## src/rtl/pipelined_alu.sv

```systemverilog
// EX-stage ALU for the 5-stage RV32I pipeline: forwarding and immediate muxes feed
// a single-cycle ALU, and a registered copy of the result drives the EX/MEM boundary.
module pipelined_alu #(
    parameter int XLEN = 32
) (
    input  logic            clk,
    input  logic            rst,
    input  logic [XLEN-1:0] read_data1_in,
    input  logic [XLEN-1:0] read_data2_in,
    input  logic [XLEN-1:0] ex_mem_alu_result_in,
    input  logic [XLEN-1:0] mem_wb_result_in,
    input  logic [1:0]      forwardA,
    input  logic [1:0]      forwardB,
    input  logic [5:0]      alu_control,
    input  logic [XLEN-1:0] imm_val_r,
    input  logic [4:0]      shamt,
    input  logic            alu_src,
    output logic [XLEN-1:0] result,
    output logic [XLEN-1:0] result_q
);

    localparam logic [5:0] OP_ADD   = 6'd1;
    localparam logic [5:0] OP_SUB   = 6'd2;
    localparam logic [5:0] OP_SLL   = 6'd3;
    localparam logic [5:0] OP_SLT   = 6'd4;
    localparam logic [5:0] OP_SLTU  = 6'd5;
    localparam logic [5:0] OP_XOR   = 6'd6;
    localparam logic [5:0] OP_SRL   = 6'd7;
    localparam logic [5:0] OP_SRA   = 6'd8;
    localparam logic [5:0] OP_OR    = 6'd9;
    localparam logic [5:0] OP_AND   = 6'd10;
    localparam logic [5:0] OP_ADDI  = 6'd11;
    localparam logic [5:0] OP_SLTI  = 6'd12;
    localparam logic [5:0] OP_SLTIU = 6'd13;
    localparam logic [5:0] OP_XORI  = 6'd14;
    localparam logic [5:0] OP_ORI   = 6'd15;
    localparam logic [5:0] OP_ANDI  = 6'd16;
    localparam logic [5:0] OP_SLLI  = 6'd17;
    localparam logic [5:0] OP_SRLI  = 6'd18;
    localparam logic [5:0] OP_SRAI  = 6'd19;
    localparam logic [5:0] OP_LB    = 6'd20;
    localparam logic [5:0] OP_LH    = 6'd21;
    localparam logic [5:0] OP_LW    = 6'd22;
    localparam logic [5:0] OP_LBU   = 6'd23;
    localparam logic [5:0] OP_LHU   = 6'd24;
    localparam logic [5:0] OP_SB    = 6'd25;
    localparam logic [5:0] OP_SH    = 6'd26;
    localparam logic [5:0] OP_SW    = 6'd27;
    localparam logic [5:0] OP_BEQ   = 6'd28;
    localparam logic [5:0] OP_BNE   = 6'd29;
    localparam logic [5:0] OP_BLT   = 6'd30;
    localparam logic [5:0] OP_BGE   = 6'd31;
    localparam logic [5:0] OP_BLTU  = 6'd32;
    localparam logic [5:0] OP_BGEU  = 6'd33;
    localparam logic [5:0] OP_LUI   = 6'd34;

    localparam logic [XLEN-2:0] ZPAD = '0;

    logic [XLEN-1:0] src1;
    logic [XLEN-1:0] src2;
    logic [XLEN-1:0] opb;
    logic [XLEN-1:0] result_d;

    // Encoding 11 falls back to the register-file value, same as 00.
    always_comb begin
        src1 = read_data1_in;
        unique case (forwardA)
            2'b10:   src1 = ex_mem_alu_result_in;
            2'b01:   src1 = mem_wb_result_in;
            default: src1 = read_data1_in;
        endcase

        src2 = read_data2_in;
        unique case (forwardB)
            2'b10:   src2 = ex_mem_alu_result_in;
            2'b01:   src2 = mem_wb_result_in;
            default: src2 = read_data2_in;
        endcase

        opb = alu_src ? imm_val_r : src2;
    end

    always_comb begin
        result = '0;
        case (alu_control)
            OP_ADD:   result = src1 + opb;
            OP_SUB:   result = src1 - opb;
            OP_SLL:   result = src1 << opb[4:0];
            OP_SLT:   result = {ZPAD, ($signed(src1) < $signed(opb))};
            OP_SLTU:  result = {ZPAD, (src1 < opb)};
            OP_XOR:   result = src1 ^ opb;
            OP_SRL:   result = src1 >> opb[4:0];
            OP_SRA:   result = XLEN'($signed(src1) >>> opb[4:0]);
            OP_OR:    result = src1 | opb;
            OP_AND:   result = src1 & opb;
            OP_ADDI:  result = src1 + imm_val_r;
            OP_SLTI:  result = {ZPAD, ($signed(src1) < $signed(imm_val_r))};
            OP_SLTIU: result = {ZPAD, (src1 < imm_val_r)};
            OP_XORI:  result = src1 ^ imm_val_r;
            OP_ORI:   result = src1 | imm_val_r;
            OP_ANDI:  result = src1 & imm_val_r;
            OP_SLLI:  result = src1 << shamt;
            OP_SRLI:  result = src1 >> shamt;
            OP_SRAI:  result = XLEN'($signed(src1) >>> shamt);
            OP_LB, OP_LH, OP_LW, OP_LBU, OP_LHU,
            OP_SB, OP_SH, OP_SW:
                      result = src1 + imm_val_r;
            // Branch compares always use src2, never the immediate.
            OP_BEQ:   result = {ZPAD, (src1 == src2)};
            OP_BNE:   result = {ZPAD, (src1 != src2)};
            OP_BLT:   result = {ZPAD, ($signed(src1) < $signed(src2))};
            OP_BGE:   result = {ZPAD, ($signed(src1) >= $signed(src2))};
            OP_BLTU:  result = {ZPAD, (src1 < src2)};
            OP_BGEU:  result = {ZPAD, (src1 >= src2)};
            OP_LUI:   result = imm_val_r;
            default:  result = '0;
        endcase
    end

    always_comb begin
        result_d = rst ? '0 : result;
    end

    always_ff @(posedge clk) begin
        result_q <= result_d;
    end

endmodule

```

## config.mk

```make
export PLATFORM = ihp-sg13g2
export DESIGN_NAME = pipelined_alu
export DESIGN_NICKNAME = d
export VERILOG_FILES = /design/src/rtl/pipelined_alu.sv
export SDC_FILE = /design/constraint.sdc
export NUM_CORES = 1
export LEC_CHECK = 0
export ABC_AREA = 1
export BUFFER_PORTS_ARGS = -buffer_cell sg13g2_buf_4
export CELL_PAD_IN_SITES_DETAIL_PLACEMENT = 0
export CELL_PAD_IN_SITES_GLOBAL_PLACEMENT = 1
export CORE_MARGIN = 18
export CORE_UTILIZATION = 48
export CTS_BUF_LIST = sg13g2_buf_2
export DETAILED_ROUTE_END_ITERATION = 16
export PLACE_DENSITY = 0.89
export SYNTH_ARGS = -nofsm -noshare
export SYNTH_HDL_FRONTEND = slang
export SYNTH_SLANG_ARGS = --single-unit
```

## constraint.sdc

```tcl
create_clock -name clk -period 9.2 [get_ports clk]
set_input_delay 1.38 -clock clk [delete_from_list [all_inputs] [get_ports clk]]
set_output_delay 1.38 -clock clk [all_outputs]
set_load 0.01 [all_outputs]
```

== Word-level counts from Yosys, hierarchy flattened ==
Index checks and enable logic that the tools add are counted.
Operators by class
  reductions and logical operators: 1
  div/mod/pow operators: 0
  equality and inequality tests: 40
  add/subtract/negate cells: 3
  $lt $le $gt $ge: 8
  $mul: 0
  bitwise gates (word level): 6
  muxes and demuxes: 4
  shifts and indexed selects: 6
Operator list (count)
  one-hot mux 32 bit (26 select lines): 1
  < comparator 32 bit: 6
  one-hot mux 32 bit (2 select lines): 2
  == test 6 x 5 -> 1 bit, second input constant: 16
  adder 32 bit: 2
  AND 32 bit: 2
  >= comparator 32 bit: 2
  bitwise OR 32 bit: 2
  << shifter 32 x 5 -> 32 bit: 2
  >> shifter 32 x 5 -> 32 bit: 2
  >>> shifter 32 x 5 -> 32 bit: 2
  bitwise XOR 32 bit: 2
  == test 6 x 4 -> 1 bit, second input constant: 8
  == test 32 bit: 1
  2-to-1 mux 32 bit: 1
  != test 32 bit: 1
  subtractor 32 bit: 1
  == test 6 x 3 -> 1 bit, second input constant: 4
  == test 6 bit, second input constant: 3
  == test 6 x 2 -> 1 bit, second input constant: 2
  OR reduction 9 bit: 1
  == test 6 x 1 -> 1 bit, second input constant: 1
  == test 2 x 1 -> 1 bit, second input constant: 2
  == test 2 bit, second input constant: 2
Word-level totals
  memory bits (read-only): 0
  memories: 0
  register bits after elaboration: 32
  output and inout port bits: 64
  input bits: 178
  bits in latches: 0
  memory bits (writable): 0
  word-level logic and storage cells: 69

== Logic depth before layout (Yosys ltp) ==
Gate-level depths: netlist (run 1).
  depth in word-level cells: 5
  gate-level depth with buffers: 45
  gate-level depth less buffers: 44

== Worst setup path after synthesis (run 1) ==
No wires, ideal clock.
  kind: input to output
  start point: input forwardB[1]
  end point: output result[0]
  arrival time: 4.430 ns
  buffers on the path: 4
  required time: 7.820 ns
  slack: 3.390 ns
  stages: 44
  cells stage by stage: buf_16 > xnor2_1 > buf_8 > buf_8 > nand2_2 > nand3_1 > buf_4 > nand3_1 > a21oi_2 > nand2b_2 > nand2_2 > nand3_1 > nand2_2 > nand3_1 > nand2_2 > nand3_1 > nand2_2 > nand3_1 > [... 8 more ...] > nand2_2 > nand3_1 > nand2_2 > nand3_1 > nand2_2 > nand3_1 > nand2_2 > nand3_1 > nand2_2 > nand3_1 > nand2_2 > nand3_1 > nand2_2 > nand2_2 > nand2_1 > nand2_2 > nor2_2 > inv_1
On the way
  word-level cells in the longest chain between the ends: 5
  elaborated cells between the ends (all ways): 21
  those cells by class: add/sub: 2; order compare: 6; eq/ne: 4; shift: 3; mux: 3; bitwise: 3
Ends and longest elaborated chain
  from (decl): line 13  | input logic [1:0] forwardB,
  == test 2 x 1 -> 1 bit / == test 2 bit (equally long branches): line 74  | unique case (forwardB)
  one-hot mux 32 bit (2 select lines) (*): line 74
  2-to-1 mux 32 bit: line 80  | opb = alu_src ? imm_val_r : src2;
  adder 32 bit, or another cell as far along: line 86  | OP_ADD: result = src1 + opb;
  one-hot mux 32 bit (26 select lines) (*): line 85  | case (alu_control)
  to (decl): line 18  | output logic [XLEN-1:0] result,
Every way passes the cells marked *; elsewhere a longest branch is shown, timed or not.

== Worst setup path after layout (run 1) ==
  start point: input forwardA[0]
  end point: output result[0]
On the way
  word-level cells in the longest chain between the ends: 4
  elaborated cells between the ends (all ways): 29
  those cells by class: add/sub: 3; order compare: 8; eq/ne: 4; shift: 6; mux: 2; bitwise: 6
Ends and longest elaborated chain
  from (decl): line 12  | input logic [1:0] forwardA,
  == test 2 x 1 -> 1 bit / == test 2 bit (equally long branches): line 67  | unique case (forwardA)
  one-hot mux 32 bit (2 select lines) (*): line 67
  adder 32 bit, or another cell as far along: line 86
  one-hot mux 32 bit (26 select lines) (*): line 85
Marks and branches as above.

==> impl_metrics.sql, run 1 <==
INSERT INTO impl_metrics (metric_group, metric, value, unit) VALUES
('floorplan', 'die-area', '76400', 'µm²'),
('setup_path', 'critPathMaxStageDelay', '0.32', 'ns'),
('setup_path', 'cp_data_required_time', '7.82', 'ns'),
('setup_path', 'cp_data_arrival_time', '5.58', 'ns'),
('yosys', 'syn-cell-area', '27700', 'µm²'),
('final_layout', 'layout.cells.most_common', 'sg13g2_nand2_1', ''),
('power', 'share_comb_of_total_power', '0.753', ''),
('yosys', 'synthesis.instances', '2990', ''),
('route', 'via_count', '22300', ''),
('power', 'cellLeakagePower', '1790', 'nW'),
('floorplan', 'rows', '63', ''),
('final_layout', 'nFillCells', '3709', ''),
('power', 'vdd_ir_drop_max', '1090', 'µV'),
('timing', 'final_max_slew_viol_count', '0', ''),
('global_routing', 'grt_remaining_overflow', '0', ''),
('place', 'placed_instance_area', '30300', 'µm²'),
('route', 'drt-pass1-iter-count', '5', ''),
('power', 'cellInternalPower', '499', 'µW'),
('min_path', 'hold_path.class', 'in -> reg', ''),
('floorplan', 'placeableCoreArea', '57200', 'µm²'),
('yosys', 'largest_family_of_logic_cells_by_synthesized_area', 'simple AND/OR/NAND/NOR gates', ''),
('route', 'drc', '0', ''),
('floorplan', 'starting_density', '0.485', ''),
('power', 'share_clk_of_total_power', '0.052', ''),
('place', 'gp_congestion', '0.678', ''),
('setup_path', 'start_kind', 'primary input', ''),
('run_status', 'run_status', 'finished, final reports clean', ''),
('route', 'antenna_violating_nets_post_route', '0', ''),
('flow_run', 'maxCapViolCount', '0', ''),
('clock_network', 'cts-buffers-inserted', '9', ''),
('yosys', 'yosys.cell_types.count', '38', ''),
('setup_path', 'critPathMostFrequentCell', 'sg13g2_nand2_2', ''),
('global_routing', 'grt_start_max_net_pins', '9', ''),
('power', 'p_sw_frac', '0.518', ''),
('yosys', 'synth_seq_area_share', '0.0565', ''),
('floorplan', 'chipWidth', '276', 'µm'),
('floorplan', 'die_height', '276', 'µm'),
('final_layout', 'reg.largest.list', 'result_q x32', ''),
('timing', 'slew_of_the_pin_with_the_lowest_slew_margin', '0.772', 'ns'),
('route', 'routed_wl', '101', 'mm'),
('clock_network', 'clockBufferDepth', '2', ''),
('global_routing', 'grtUsageTotal', '0.167', ''),
('power', 'total_switching_power', '538', 'µW'),
('route', 'post_drt_wl_per_cell', '31.1', 'µm'),
('timing', 'fin_tns_setup', '0', 'ns'),
('timing', 'max_slew_margin', '0.692', ''),
('final_layout', 'most-common-layout-cells', 'sg13g2_nand2_1 (538), sg13g2_o21ai_1 (356), sg13g2_nor2_1 (353), sg13g2_a21oi_1 (315), sg13g2_inv_1 (261)', ''),
('clock_network', 'holdBufCountCts', '0', ''),
('yosys', 'synth_seq_cells', '32', ''),
('timing', 'period_minus_slack', '6.96', 'ns'),
('floorplan', 'io-pin-count', '242', ''),
('power', 'p_total', '1.04', 'mW'),
('timing', 'finalHoldViolCount', '0', ''),
('setup_path', 'critical_path.max_fanout', '8', ''),
('setup_path', 'critPathTopFamily', 'simple AND/OR/NAND/NOR gates', ''),
('yosys', 'post_synth_mux_area_share', '0.0209', ''),
('timing', 'hold_ws', '1.25', 'ns'),
('route', 'drt_iter0_markers', '2608', ''),
('clock_network', 'tritoncts_clock_tree', 'built', ''),
('clock_network', 'htreeDepth', '3', ''),
('timing', 'max_clock_freq', '144', 'MHz'),
('clock_network', 'cts.repair.resized', '0', ''),
('clock_network', 'path_clk_slew', '0.05', 'ns'),
('yosys', 'synth_top_flop_cell', 'sg13g2_dfrbpq_1', ''),
('power', 'p_seq_frac', '0.196', ''),
('place', 'placement.io_buffers', '241', ''),
('final_layout', 'nNetsFinal', '3422', ''),
('final_layout', 'final_cell_area', '30400', 'µm²'),
('final_layout', 'largest_reg_flops', '32', ''),
('setup_path', 'setup.worst_path.class', 'in -> out', ''),
('floorplan', 'floorplan.tapcells', '0', '');
-- through the flow --
step	setup WS (ns)	instances	util
4_1_cts	2.36	3242	0.532
6_report	2.24	3242	0.532
3_3_place_gp	2.56	3233	0.530
5_1_grt	1.89	3242	0.532
3_5_place_dp	2.36	3233	0.530
2_1_floorplan	3.39	3021	-
-- power groups by stage --
stage	clock (mW)	combinational, mW	sequential, mW
final	0.0537	0.782	0.203
after global routing	0.0637	0.846	0.203
after CTS	0.0566	0.758	0.203
after detailed placement	0	0.754	0.206
after global placement	0	0.741	0.206
after floorplan	0	0.530	0.208
-- synth_stat cells, types with 10 or more instances --
master	number	area [µm²]
sg13g2_nand2_1	538	3900
sg13g2_o21ai_1	356	3230
sg13g2_nor2_1	353	2560
sg13g2_a21oi_1	315	2860
sg13g2_inv_1	261	1420
sg13g2_buf_1	215	1560
sg13g2_nand3_1	148	1340
sg13g2_nor2b_1	127	1150
sg13g2_nand2b_1	95	862
sg13g2_a22oi_1	70	759
sg13g2_nand2_2	58	631
sg13g2_a221oi_1	54	784
sg13g2_a21o_1	53	673
sg13g2_nor3_1	53	481
sg13g2_dfrbpq_1	32	1570
sg13g2_mux2_1	32	581
sg13g2_nand4_1	31	337
sg13g2_buf_8	26	613
sg13g2_nor4_1	26	283
sg13g2_and2_1	23	209
sg13g2_nand3b_1	23	292
sg13g2_xnor2_1	17	247
sg13g2_buf_4	15	218
sg13g2_nor2_2	13	142
sg13g2_inv_4	11	120
sg13g2_buf_16	10	454
-- cells by family (layout without fill, tap and decap cells) --
kind of cell              after synthesis  after routing
and+or+nand+nor                      1500           1500
muxes                                  32             32
xor gates and xnor gates               20             20
other                                   1             32
AOI/OAI and AO/OA                     854            854
buffers and inverters                 551            772
DFF                                    32             32
-- metal layers --
layer / part of all wire / up-vias / global-route usage / wire (µm)
Metal5: 0.016 / - / 0.00269 / 1640
Metal2: 0.39 / 10100 / 0.363 / 38800
Metal4: 0.12 / 124 / 0.0228 / 12400
Metal1: - / 10400 / - / -
Metal3: 0.47 / 1749 / 0.290 / 47800
-- path summary, 6_finish.rpt --
check,end,slack [ns],cells after the start,from
setup / recovery,result[0],2.24,47,forwardA[0]
hold / removal,result_q[15],1.25,2,rst
-- layout make-up --
cell class	count	area [µm²]	area share
Tie cell	32	232	0.00764
Timing Repair Buffer	486	5280	0.174
Multi-Input combinational cell	2406	21600	0.711
Sequential cell	32	1570	0.0516
Clock buffer	9	81.6	0.00269
Inverter	277	1610	0.0531
(Power assumes the default switching activity.)
==> run 2: changes to the inputs <==
--- a/config.mk
+++ b/config.mk
@@ -5,7 +5,7 @@
 export SDC_FILE = /design/constraint.sdc
 export NUM_CORES = 1
 export LEC_CHECK = 0
-export ABC_AREA = 1
+export ABC_AREA = 0
 export BUFFER_PORTS_ARGS = -buffer_cell sg13g2_buf_4
 export CELL_PAD_IN_SITES_DETAIL_PLACEMENT = 0
 export CELL_PAD_IN_SITES_GLOBAL_PLACEMENT = 1
@@ -13,7 +13,7 @@
 export CORE_UTILIZATION = 48
 export CTS_BUF_LIST = sg13g2_buf_2
 export DETAILED_ROUTE_END_ITERATION = 16
-export PLACE_DENSITY = 0.89
+export PLACE_DENSITY = 0.83
 export SYNTH_ARGS = -nofsm -noshare
 export SYNTH_HDL_FRONTEND = slang
 export SYNTH_SLANG_ARGS = --single-unit
==> constraint.sdc (replaced) <==
create_clock -name clk -period 6.4 [get_ports clk]
set_input_delay 0.96 -clock clk [delete_from_list [all_inputs] [get_ports clk]]
set_output_delay 0.96 -clock clk [all_outputs]
set_load 0.01 [all_outputs]
==> run 2 against run 1 <==
  * Worst hold slack got worse by 0.38 ns
  * Sequential share of layout area down 0.79 points
  * First-iteration DRC count fell by 1.8%
  * Flip-flop and latch count unchanged
  * Cell area is 18% higher
  * Sequential power grew 45%
  * Critical path type unchanged
  * Largest power group unchanged
==> impl_metrics.sql, run 2 <==
INSERT INTO impl_metrics (metric_group, metric, value, unit) VALUES
('final_layout', 'area.sequential', '1570', 'µm²'),
('timing', 'worst_slack', '0.977', 'ns'),
('run_status', 'run_status', 'finished, final reports clean', ''),
('route', 'viasPerCell', '7.39', ''),
('timing', 'max_fanout_violation_count', '0', ''),
('final_layout', 'multi_input_area', '27800', 'µm²'),
('yosys', 'yosys.cell_types.count', '38', ''),
('min_path', 'worst_hold_path.num_cells', '2', ''),
('setup_path', 'start_kind', 'primary input', ''),
('yosys', 'synth_seq_area_share', '0.0467', ''),
('place', 'detailedPlacementHpwl', '101', 'mm'),
('flow_run', 'maxCapViolCount', '0', ''),
('place', 'placement.io_buffers', '241', ''),
('route', 'routed_wl', '115', 'mm'),
('power', 'vdd_ir_drop_max', '980', 'µV'),
('floorplan', 'floorplan.tapcells', '0', ''),
('place', 'place_worst_setup_slack', '1.10', 'ns'),
('clock_network', 'tritoncts_clock_tree', 'built', ''),
('route', 'via_count', '23500', ''),
('yosys', 'synth_top_flop_cell', 'sg13g2_dfrbpq_1', ''),
('setup_path', 'setup.worst_path.class', 'in -> out', ''),
('timing', 'fin_tns_setup', '0', 'ns'),
('clock_network', 'path_clk_slew', '0.05', 'ns'),
('clock_network', 'cts_post_setup_buffers_inserted', '0', ''),
('final_layout', 'num_antenna_cells', '0', ''),
('route', 'antenna_violating_nets_post_route', '0', ''),
('timing', 'report.final.setup_viol', '0', ''),
('global_routing', 'wire_length_of_the_first_global_routing_pass', '165', 'mm'),
('min_path', 'hold_path.class', 'in -> reg', ''),
('global_routing', 'grt_start_max_net_pins', '9', ''),
('yosys', 'yosys-top-cells-area', 'sg13g2_mux2_1 (16%), sg13g2_o21ai_1 (10%), sg13g2_nand2_1 (6.9%)', ''),
('yosys', 'yosysMostFrequentCell', 'sg13g2_o21ai_1', ''),
('final_layout', 'nNetsFinal', '3357', ''),
('route', 'drt_iter0_markers', '2562', ''),
('floorplan', 'rows', '69', ''),
('route', 'post_drt_wl_per_cell', '36.2', 'µm'),
('power', 'pwr_density', '51.9', 'nW/µm²'),
('timing', 'grt_setup_unrepaired', 'false', ''),
('timing', 'max_slew_margin', '0.691', ''),
('yosys', 'syn-cell-area', '33600', 'µm²'),
('floorplan', 'starting_density', '0.487', ''),
('global_routing', 'grt_remaining_overflow', '0', ''),
('floorplan', 'chipWidth', '300', 'µm'),
('route', 'drc', '0', ''),
('setup_path', 'cp_data_required_time', '5.44', 'ns'),
('power', 'cellLeakagePower', '2230', 'nW'),
('timing', 'final_max_slew_viol_count', '0', ''),
('floorplan', 'io-pin-count', '242', ''),
('route', 'drt-pass1-iter-count', '7', ''),
('setup_path', 'crit_end_element', 'output port', ''),
('global_routing', 'grtUsageTotal', '0.160', ''),
('floorplan', 'die-area', '90300', 'µm²'),
('yosys', 'synth.top_cells.by_count', 'sg13g2_o21ai_1 (374), sg13g2_nand2_1 (317), sg13g2_mux2_1 (287)', ''),
('timing', 'finalHoldViolCount', '0', ''),
('yosys', 'synth.top_cell.area_share', '0.155', ''),
('clock_network', 'cts.root.buffer_cell', 'sg13g2_buf_2', ''),
('final_layout', 'regMostFlops', 'result_q', ''),
('clock_network', 'clockBufferDepth', '2', ''),
('final_layout', 'layout.cells.most_common', 'sg13g2_o21ai_1', ''),
('clock_network', 'holdBufCountCts', '0', ''),
('final_layout', 'nFillCells', '4255', ''),
('final_layout', 'layout-area-overhead-vs-synth', '6.87', '%'),
('final_layout', 'reg.largest.list', 'result_q x32', ''),
('yosys', 'synth_top_area_cell', 'sg13g2_mux2_1', ''),
('timing', 'max_clock_freq', '184', 'MHz'),
('timing', 'period_minus_slack', '5.42', 'ns'),
('yosys', 'synthesis.instances', '3008', ''),
('clock_network', 'cts.repair.resized', '0', ''),
('clock_network', 'htreeDepth', '3', ''),
('yosys', 'synthesis.yosys.warnings', '1', ''),
('global_routing', 'antenna_found_initial', '0', ''),
('timing', 'slew_of_the_pin_with_the_lowest_slew_margin', '0.775', 'ns'),
('clock_network', 'cts-buffers-inserted', '9', ''),
('setup_path', 'cp_data_arrival_time', '4.46', 'ns'),
('final_layout', 'post_route_cells_drive_above_1_share', '0.0888', ''),
('final_layout', 'largest_reg_flops', '32', ''),
('global_routing', 'grt_pass1_vias', '21700', ''),
('yosys', 'syn-mean-instance-area', '11.2', 'µm²'),
('place', 'gp_congestion', '0.700', ''),
('yosys', 'synth_seq_cells', '32', ''),
('clock_network', 'clock_sinks', '32', ''),
('timing', 'min_period_over_period', '0.847', ''),
('floorplan', 'placeableCoreArea', '68900', 'µm²'),
('floorplan', 'die_height', '300', 'µm'),
('final_layout', 'most-common-layout-cells', 'sg13g2_o21ai_1 (374), sg13g2_nand2_1 (317), sg13g2_buf_1 (302), sg13g2_mux2_1 (287), sg13g2_nor2_1 (257)', ''),
('setup_path', 'critical_path.max_fanout', '8', '');
run 2: changes by cell type in the layout (fill, tap and decap cells not counted), moves of 70 or more:
| cell | before | now |
|---|---|---|
| sg13g2_xnor2_1 | 17 | 129 |
| sg13g2_mux2_1 | 32 | 287 |
| sg13g2_inv_1 | 261 | 75 |
| sg13g2_nor2_1 | 353 | 257 |
| sg13g2_nand2_1 | 538 | 317 |
| sg13g2_nand3_1 | 148 | 74 |
| sg13g2_a21oi_1 | 315 | 245 |
run 2: cell type report:
type,count,share of cell area
clock buffers,9,0.00228
inverters,76,0.0116
multi-input cells,2479,0.776
flip-flops and latches,32,0.0437
tie cells,32,0.00647
repair buffers,549,0.160
run 2: cells by family (layout without fill, tap and decap cells):
kind of cell	after synthesis	after routing	synth area share
AOI/OAI and AO/OA	821	821	0.246
muxes	347	347	0.222
and+or+nand+nor	1166	1166	0.299
buffers and inverters	496	634	0.124
DFF	32	32	0.0467
xor gates and xnor gates	145	145	0.0627
other	1	32	0.000216
run 2: path summary, 6_finish.rpt:
path                 from      endpoint
setup / recovery  alu_src    result[15]
hold / removal        rst  result_q[21]
run 2: per-stage QoR:
step	instances	hold WS, ns	util	instance area (µm²)	total power [mW]
after detailed placement	3168	1.13	0.520	35800	1.74
after floorplan	3039	1.12	-	33800	1.30
after global routing	3177	0.847	0.521	35900	1.97
after global placement	3168	1.13	0.520	35800	1.72
final	3177	0.877	0.521	35900	1.86
after CTS	3177	0.858	0.521	35900	1.82
run 2: report_power, final:
| part | switching [mW] | total (mW) | internal, mW |
|---|---|---|---|
| logic | 0.899 | 1.50 | 0.596 |
| clock network | 0.0427 | 0.0719 | 0.0275 |
| registers | 0.00312 | 0.295 | 0.292 |
run 2: worst max-delay path, stage by stage:
cell	delay, ns
sg13g2_buf_4	0.08
sg13g2_buf_1	0.17
sg13g2_nand2b_1	0.23
sg13g2_o21ai_1	0.21
sg13g2_nor2_1	0.32
sg13g2_mux2_1	0.24
sg13g2_buf_1	0.20
sg13g2_buf_1	0.27
sg13g2_buf_1	0.23
sg13g2_nor2_1	0.06
sg13g2_a21oi_1	0.12
sg13g2_mux2_1	0.18
sg13g2_o21ai_1	0.11
sg13g2_nor2_1	0.08
sg13g2_a21oi_1	0.05
sg13g2_o21ai_1	0.15
sg13g2_nand4_1	0.21
sg13g2_a221oi_1	0.37
sg13g2_inv_1	0.10
sg13g2_buf_4	0.10
run 2: layer usage:
metal	wire (µm)	global-route usage
Metal2	45500	0.349
Metal3	54800	0.276
Metal4	14000	0.0248
Metal5	734	0
==> run 3: changes to the inputs <==
--- a/config.mk
+++ b/config.mk
@@ -10,10 +10,10 @@
 export CELL_PAD_IN_SITES_DETAIL_PLACEMENT = 0
 export CELL_PAD_IN_SITES_GLOBAL_PLACEMENT = 1
 export CORE_MARGIN = 18
-export CORE_UTILIZATION = 48
+export CORE_UTILIZATION = 43
 export CTS_BUF_LIST = sg13g2_buf_2
 export DETAILED_ROUTE_END_ITERATION = 16
-export PLACE_DENSITY = 0.83
+export PLACE_DENSITY = 0.79
 export SYNTH_ARGS = -nofsm -noshare
 export SYNTH_HDL_FRONTEND = slang
 export SYNTH_SLANG_ARGS = --single-unit
==> constraint.sdc (replaced) <==
create_clock -name clk -period 4.6 [get_ports clk]
set_input_delay 0.69 -clock clk [delete_from_list [all_inputs] [get_ports clk]]
set_output_delay 0.69 -clock clk [all_outputs]
set_load 0.01 [all_outputs]
==> run 3 against run 2 <==
  * Global-route usage down 0.81 points
  * First-iteration DRC count down 8.5%
  * Flip-flop and latch count unchanged
  * Wire length up 3.9%
  * Highest routed layer unchanged
==> impl_metrics.sql, run 3 (synthesis gave the netlist of run 2 again) <==
INSERT INTO impl_metrics (metric_group, metric, value, unit) VALUES
('power', 'share_comb_of_total_power', '0.804', ''),
('global_routing', 'antenna_found_initial', '0', ''),
('clock_network', 'clock_sinks', '32', ''),
('final_layout', 'most-common-layout-cells', 'sg13g2_o21ai_1 (374), sg13g2_buf_1 (322), sg13g2_nand2_1 (315), sg13g2_mux2_1 (286), sg13g2_nor2_1 (256)', ''),
('final_layout', 'num_antenna_cells', '0', ''),
('clock_network', 'htreeDepth', '3', ''),
('timing', 'period_minus_slack', '4.49', 'ns'),
('power', 'vdd_ir_drop_max', '1750', 'µV'),
('setup_path', 'start_kind', 'primary input', ''),
('clock_network', 'cts-buffers-inserted', '9', ''),
('place', 'place_worst_setup_slack', '-0.162', 'ns'),
('power', 'total_switching_power', '1.31', 'mW'),
('power', 'share_clk_of_total_power', '0.038', ''),
('setup_path', 'critPathMaxStageDelay', '0.29', 'ns'),
('route', 'via_count', '23900', ''),
('timing', 'grt_setup_unrepaired', 'true', ''),
('floorplan', 'chipWidth', '315', 'µm'),
('global_routing', 'grt_start_max_net_pins', '9', ''),
('clock_network', 'path_clk_slew', '0.05', 'ns'),
('clock_network', 'holdBufCountCts', '0', ''),
('flow_run', 'maxCapViolCount', '0', ''),
('clock_network', 'tritoncts_clock_tree', 'built', ''),
('min_path', 'hold_path.class', 'in -> reg', ''),
('floorplan', 'rows', '73', ''),
('route', 'route.metal4.wl', '13.4', 'mm'),
('power', 'cellLeakagePower', '2690', 'nW'),
('place', 'placement.io_buffers', '241', ''),
('setup_path', 'crit_slowest_cell', 'sg13g2_a221oi_1', ''),
('final_layout', 'layout.cells.most_common', 'sg13g2_o21ai_1', ''),
('timing', 'finalHoldViolCount', '0', ''),
('timing', 'min_period_over_period', '0.977', ''),
('min_path', 'worst_hold_path.num_cells', '2', ''),
('min_path', 'hold_start', 'rst', ''),
('place', 'dp.cells', '3234', ''),
('power', 'p_seq_frac', '0.157', ''),
('place', 'gp_congestion', '0.723', ''),
('setup_path', 'crit_buf_inv', '7', ''),
('timing', 'max_fanout_violation_count', '0', ''),
('floorplan', 'die_height', '315', 'µm'),
('setup_path', 'depth_of_the_critical_timing_path_with_buffers_and_inverters_included', '20', ''),
('final_layout', 'nFillCells', '4879', ''),
('final_layout', 'layout-area-overhead-vs-synth', '9.11', '%'),
('final_layout', 'regMostFlops', 'result_q', ''),
('route', 'drt-pass1-iter-count', '5', ''),
('setup_path', 'setup.worst_path.class', 'in -> out', ''),
('clock_network', 'clockBufferDepth', '2', ''),
('final_layout', 'post_route_cells_drive_above_1_share', '0.105', ''),
('floorplan', 'floorplan.tapcells', '0', ''),
('setup_path', 'critical_path.max_fanout', '8', ''),
('global_routing', 'grt_remaining_overflow', '0', ''),
('floorplan', 'starting_density', '0.436', ''),
('final_layout', 'reg.largest.list', 'result_q x32', ''),
('route', 'routedLengthmetal2', '48.5', 'mm'),
('timing', 'max_clock_freq', '223', 'MHz'),
('power', 'pwr_density', '71.3', 'nW/µm²'),
('route', 'metal3_wirelength', '56.7', 'mm'),
('timing', 'worst_slack', '0.107', 'ns'),
('route', 'drt_iter0_markers', '2345', ''),
('route', 'viasPerCell', '7.35', ''),
('floorplan', 'io-pin-count', '242', ''),
('route', 'drc', '0', ''),
('timing', 'report.final.setup_viol', '0', ''),
('setup_path', 'chain_of_cells_forming_the_critical_path', 'buf_4 > buf_4 > buf_2 > buf_2 > mux2_1 > mux2_1 > buf_1 > nor2b_1 > o21ai_1 > a221oi_1 > o21ai_1 > nand2_1 > o21ai_1 > a21oi_1 > nand3_1 > xnor2_1 > a221oi_1 > nand4_1 > buf_1 > buf_4', ''),
('run_status', 'run_status', 'finished, final reports clean', ''),
('setup_path', 'crit_end_element', 'output port', ''),
('final_layout', 'largest_reg_flops', '32', ''),
('place', 'detailedPlacementHpwl', '106', 'mm'),
('power', 'cellInternalPower', '1.30', 'mW'),
('global_routing', 'grt_pass1_vias', '22500', ''),
('final_layout', 'final_cells', '3249', ''),
('route', 'routed_wl', '119', 'mm'),
('min_path', 'hold_path_end', 'result_q[18]', ''),
('clock_network', 'cts.root.buffer_cell', 'sg13g2_buf_2', ''),
('power', 'p_sw_frac', '0.502', ''),
('route', 'post_drt_wl_per_cell', '36.8', 'µm'),
('setup_path', 'cp_data_required_time', '3.91', 'ns'),
('floorplan', 'placeableCoreArea', '77000', 'µm²'),
('timing', 'slew_of_the_pin_with_the_lowest_slew_margin', '0.654', 'ns'),
('floorplan', 'die-area', '99500', 'µm²'),
('setup_path', 'critPathTopFamily', 'buffers and inverters', ''),
('global_routing', 'wire_length_of_the_first_global_routing_pass', '171', 'mm'),
('setup_path', 'cp_data_arrival_time', '3.80', 'ns'),
('route', 'antenna_violating_nets_post_route', '0', ''),
('global_routing', 'grtUsageTotal', '0.152', ''),
('timing', 'max_slew_margin', '0.739', ''),
('timing', 'final_max_slew_viol_count', '0', ''),
('final_layout', 'nNetsFinal', '3429', '');
==> run 3: cell count changes in the layout (fill, tap and decap cells not counted) <==
cell	delta
sg13g2_nand2_2	+2
sg13g2_mux2_1	-1
sg13g2_nor3_1	-2
sg13g2_buf_4	+12
sg13g2_buf_2	+37
sg13g2_nand2_1	-2
sg13g2_buf_8	+3
sg13g2_nor2_1	-1
sg13g2_nor2_2	+1
sg13g2_nor3_2	+2
sg13g2_buf_1	+20
sg13g2_mux2_2	+1
==> run 3: timing repair <==
item	CTS	global route
gates resized for setup	2	8
pin swaps	1	6
setup buffers	1	5
endpoints found under the setup margin	1	3
==> run 3: power groups by stage <==
| stage | logic [mW] | clock network, mW | registers, mW |
|---|---|---|---|
| final | 2.10 | 0.0994 | 0.411 |
| after global routing | 2.24 | 0.115 | 0.412 |
| after CTS | 2.04 | 0.103 | 0.411 |
| after detailed placement | 2.03 | 0 | 0.417 |
| after global placement | 2.00 | 0 | 0.416 |
| after floorplan | 1.39 | 0 | 0.421 |
==> run 3: layout make-up <==
| class | count | area, µm² | area share |
|---|---|---|---|
| multi-input cells | 2479 | 27900 | 0.761 |
| repair buffers | 621 | 6470 | 0.177 |
| flip-flops and latches | 32 | 1570 | 0.0428 |
| inverters | 76 | 415 | 0.0113 |
| tie cells | 32 | 232 | 0.00634 |
| clock buffers | 9 | 81.6 | 0.00223 |
==> run 3: per-layer routing <==
layer	GRT usage	vias up	share of wire
Metal5	0.000485	-	0.0074
Metal2	0.329	11100	0.41
Metal4	0.0263	104	0.11
Metal1	-	11000	-
Metal3	0.261	1618	0.47
==> run 3: worst max-delay path by stage <==
stage	slack [ns]	startpoint	end
2_1_floorplan	0.94	alu_control[5]	result[29]
6_report	0.11	forwardA[0]	result[0]
4_1_cts	0.04	forwardB[1]	result[0]
3_3_place_gp	-0.14	forwardB[1]	result[0]
5_1_grt	-0.05	forwardB[0]	result[0]
3_5_place_dp	-0.16	forwardB[1]	result[0]
==> run 3: stage by stage <==
| step | power, mW | TNS (ns) | area [µm²] | util | hold slack [ns] |
|---|---|---|---|---|---|
| 2_1_floorplan | 1.82 | 0 | 33800 | - | 0.853 |
| 3_3_place_gp | 2.41 | -0.140 | 36500 | 0.474 | 0.860 |
| 3_5_place_dp | 2.45 | -0.162 | 36500 | 0.474 | 0.861 |
| 4_1_cts | 2.55 | 0 | 36600 | 0.475 | 0.600 |
| 5_1_grt | 2.77 | -0.0459 | 36600 | 0.476 | 0.591 |
| 6_report | 2.61 | 0 | 36600 | 0.476 | 0.617 |
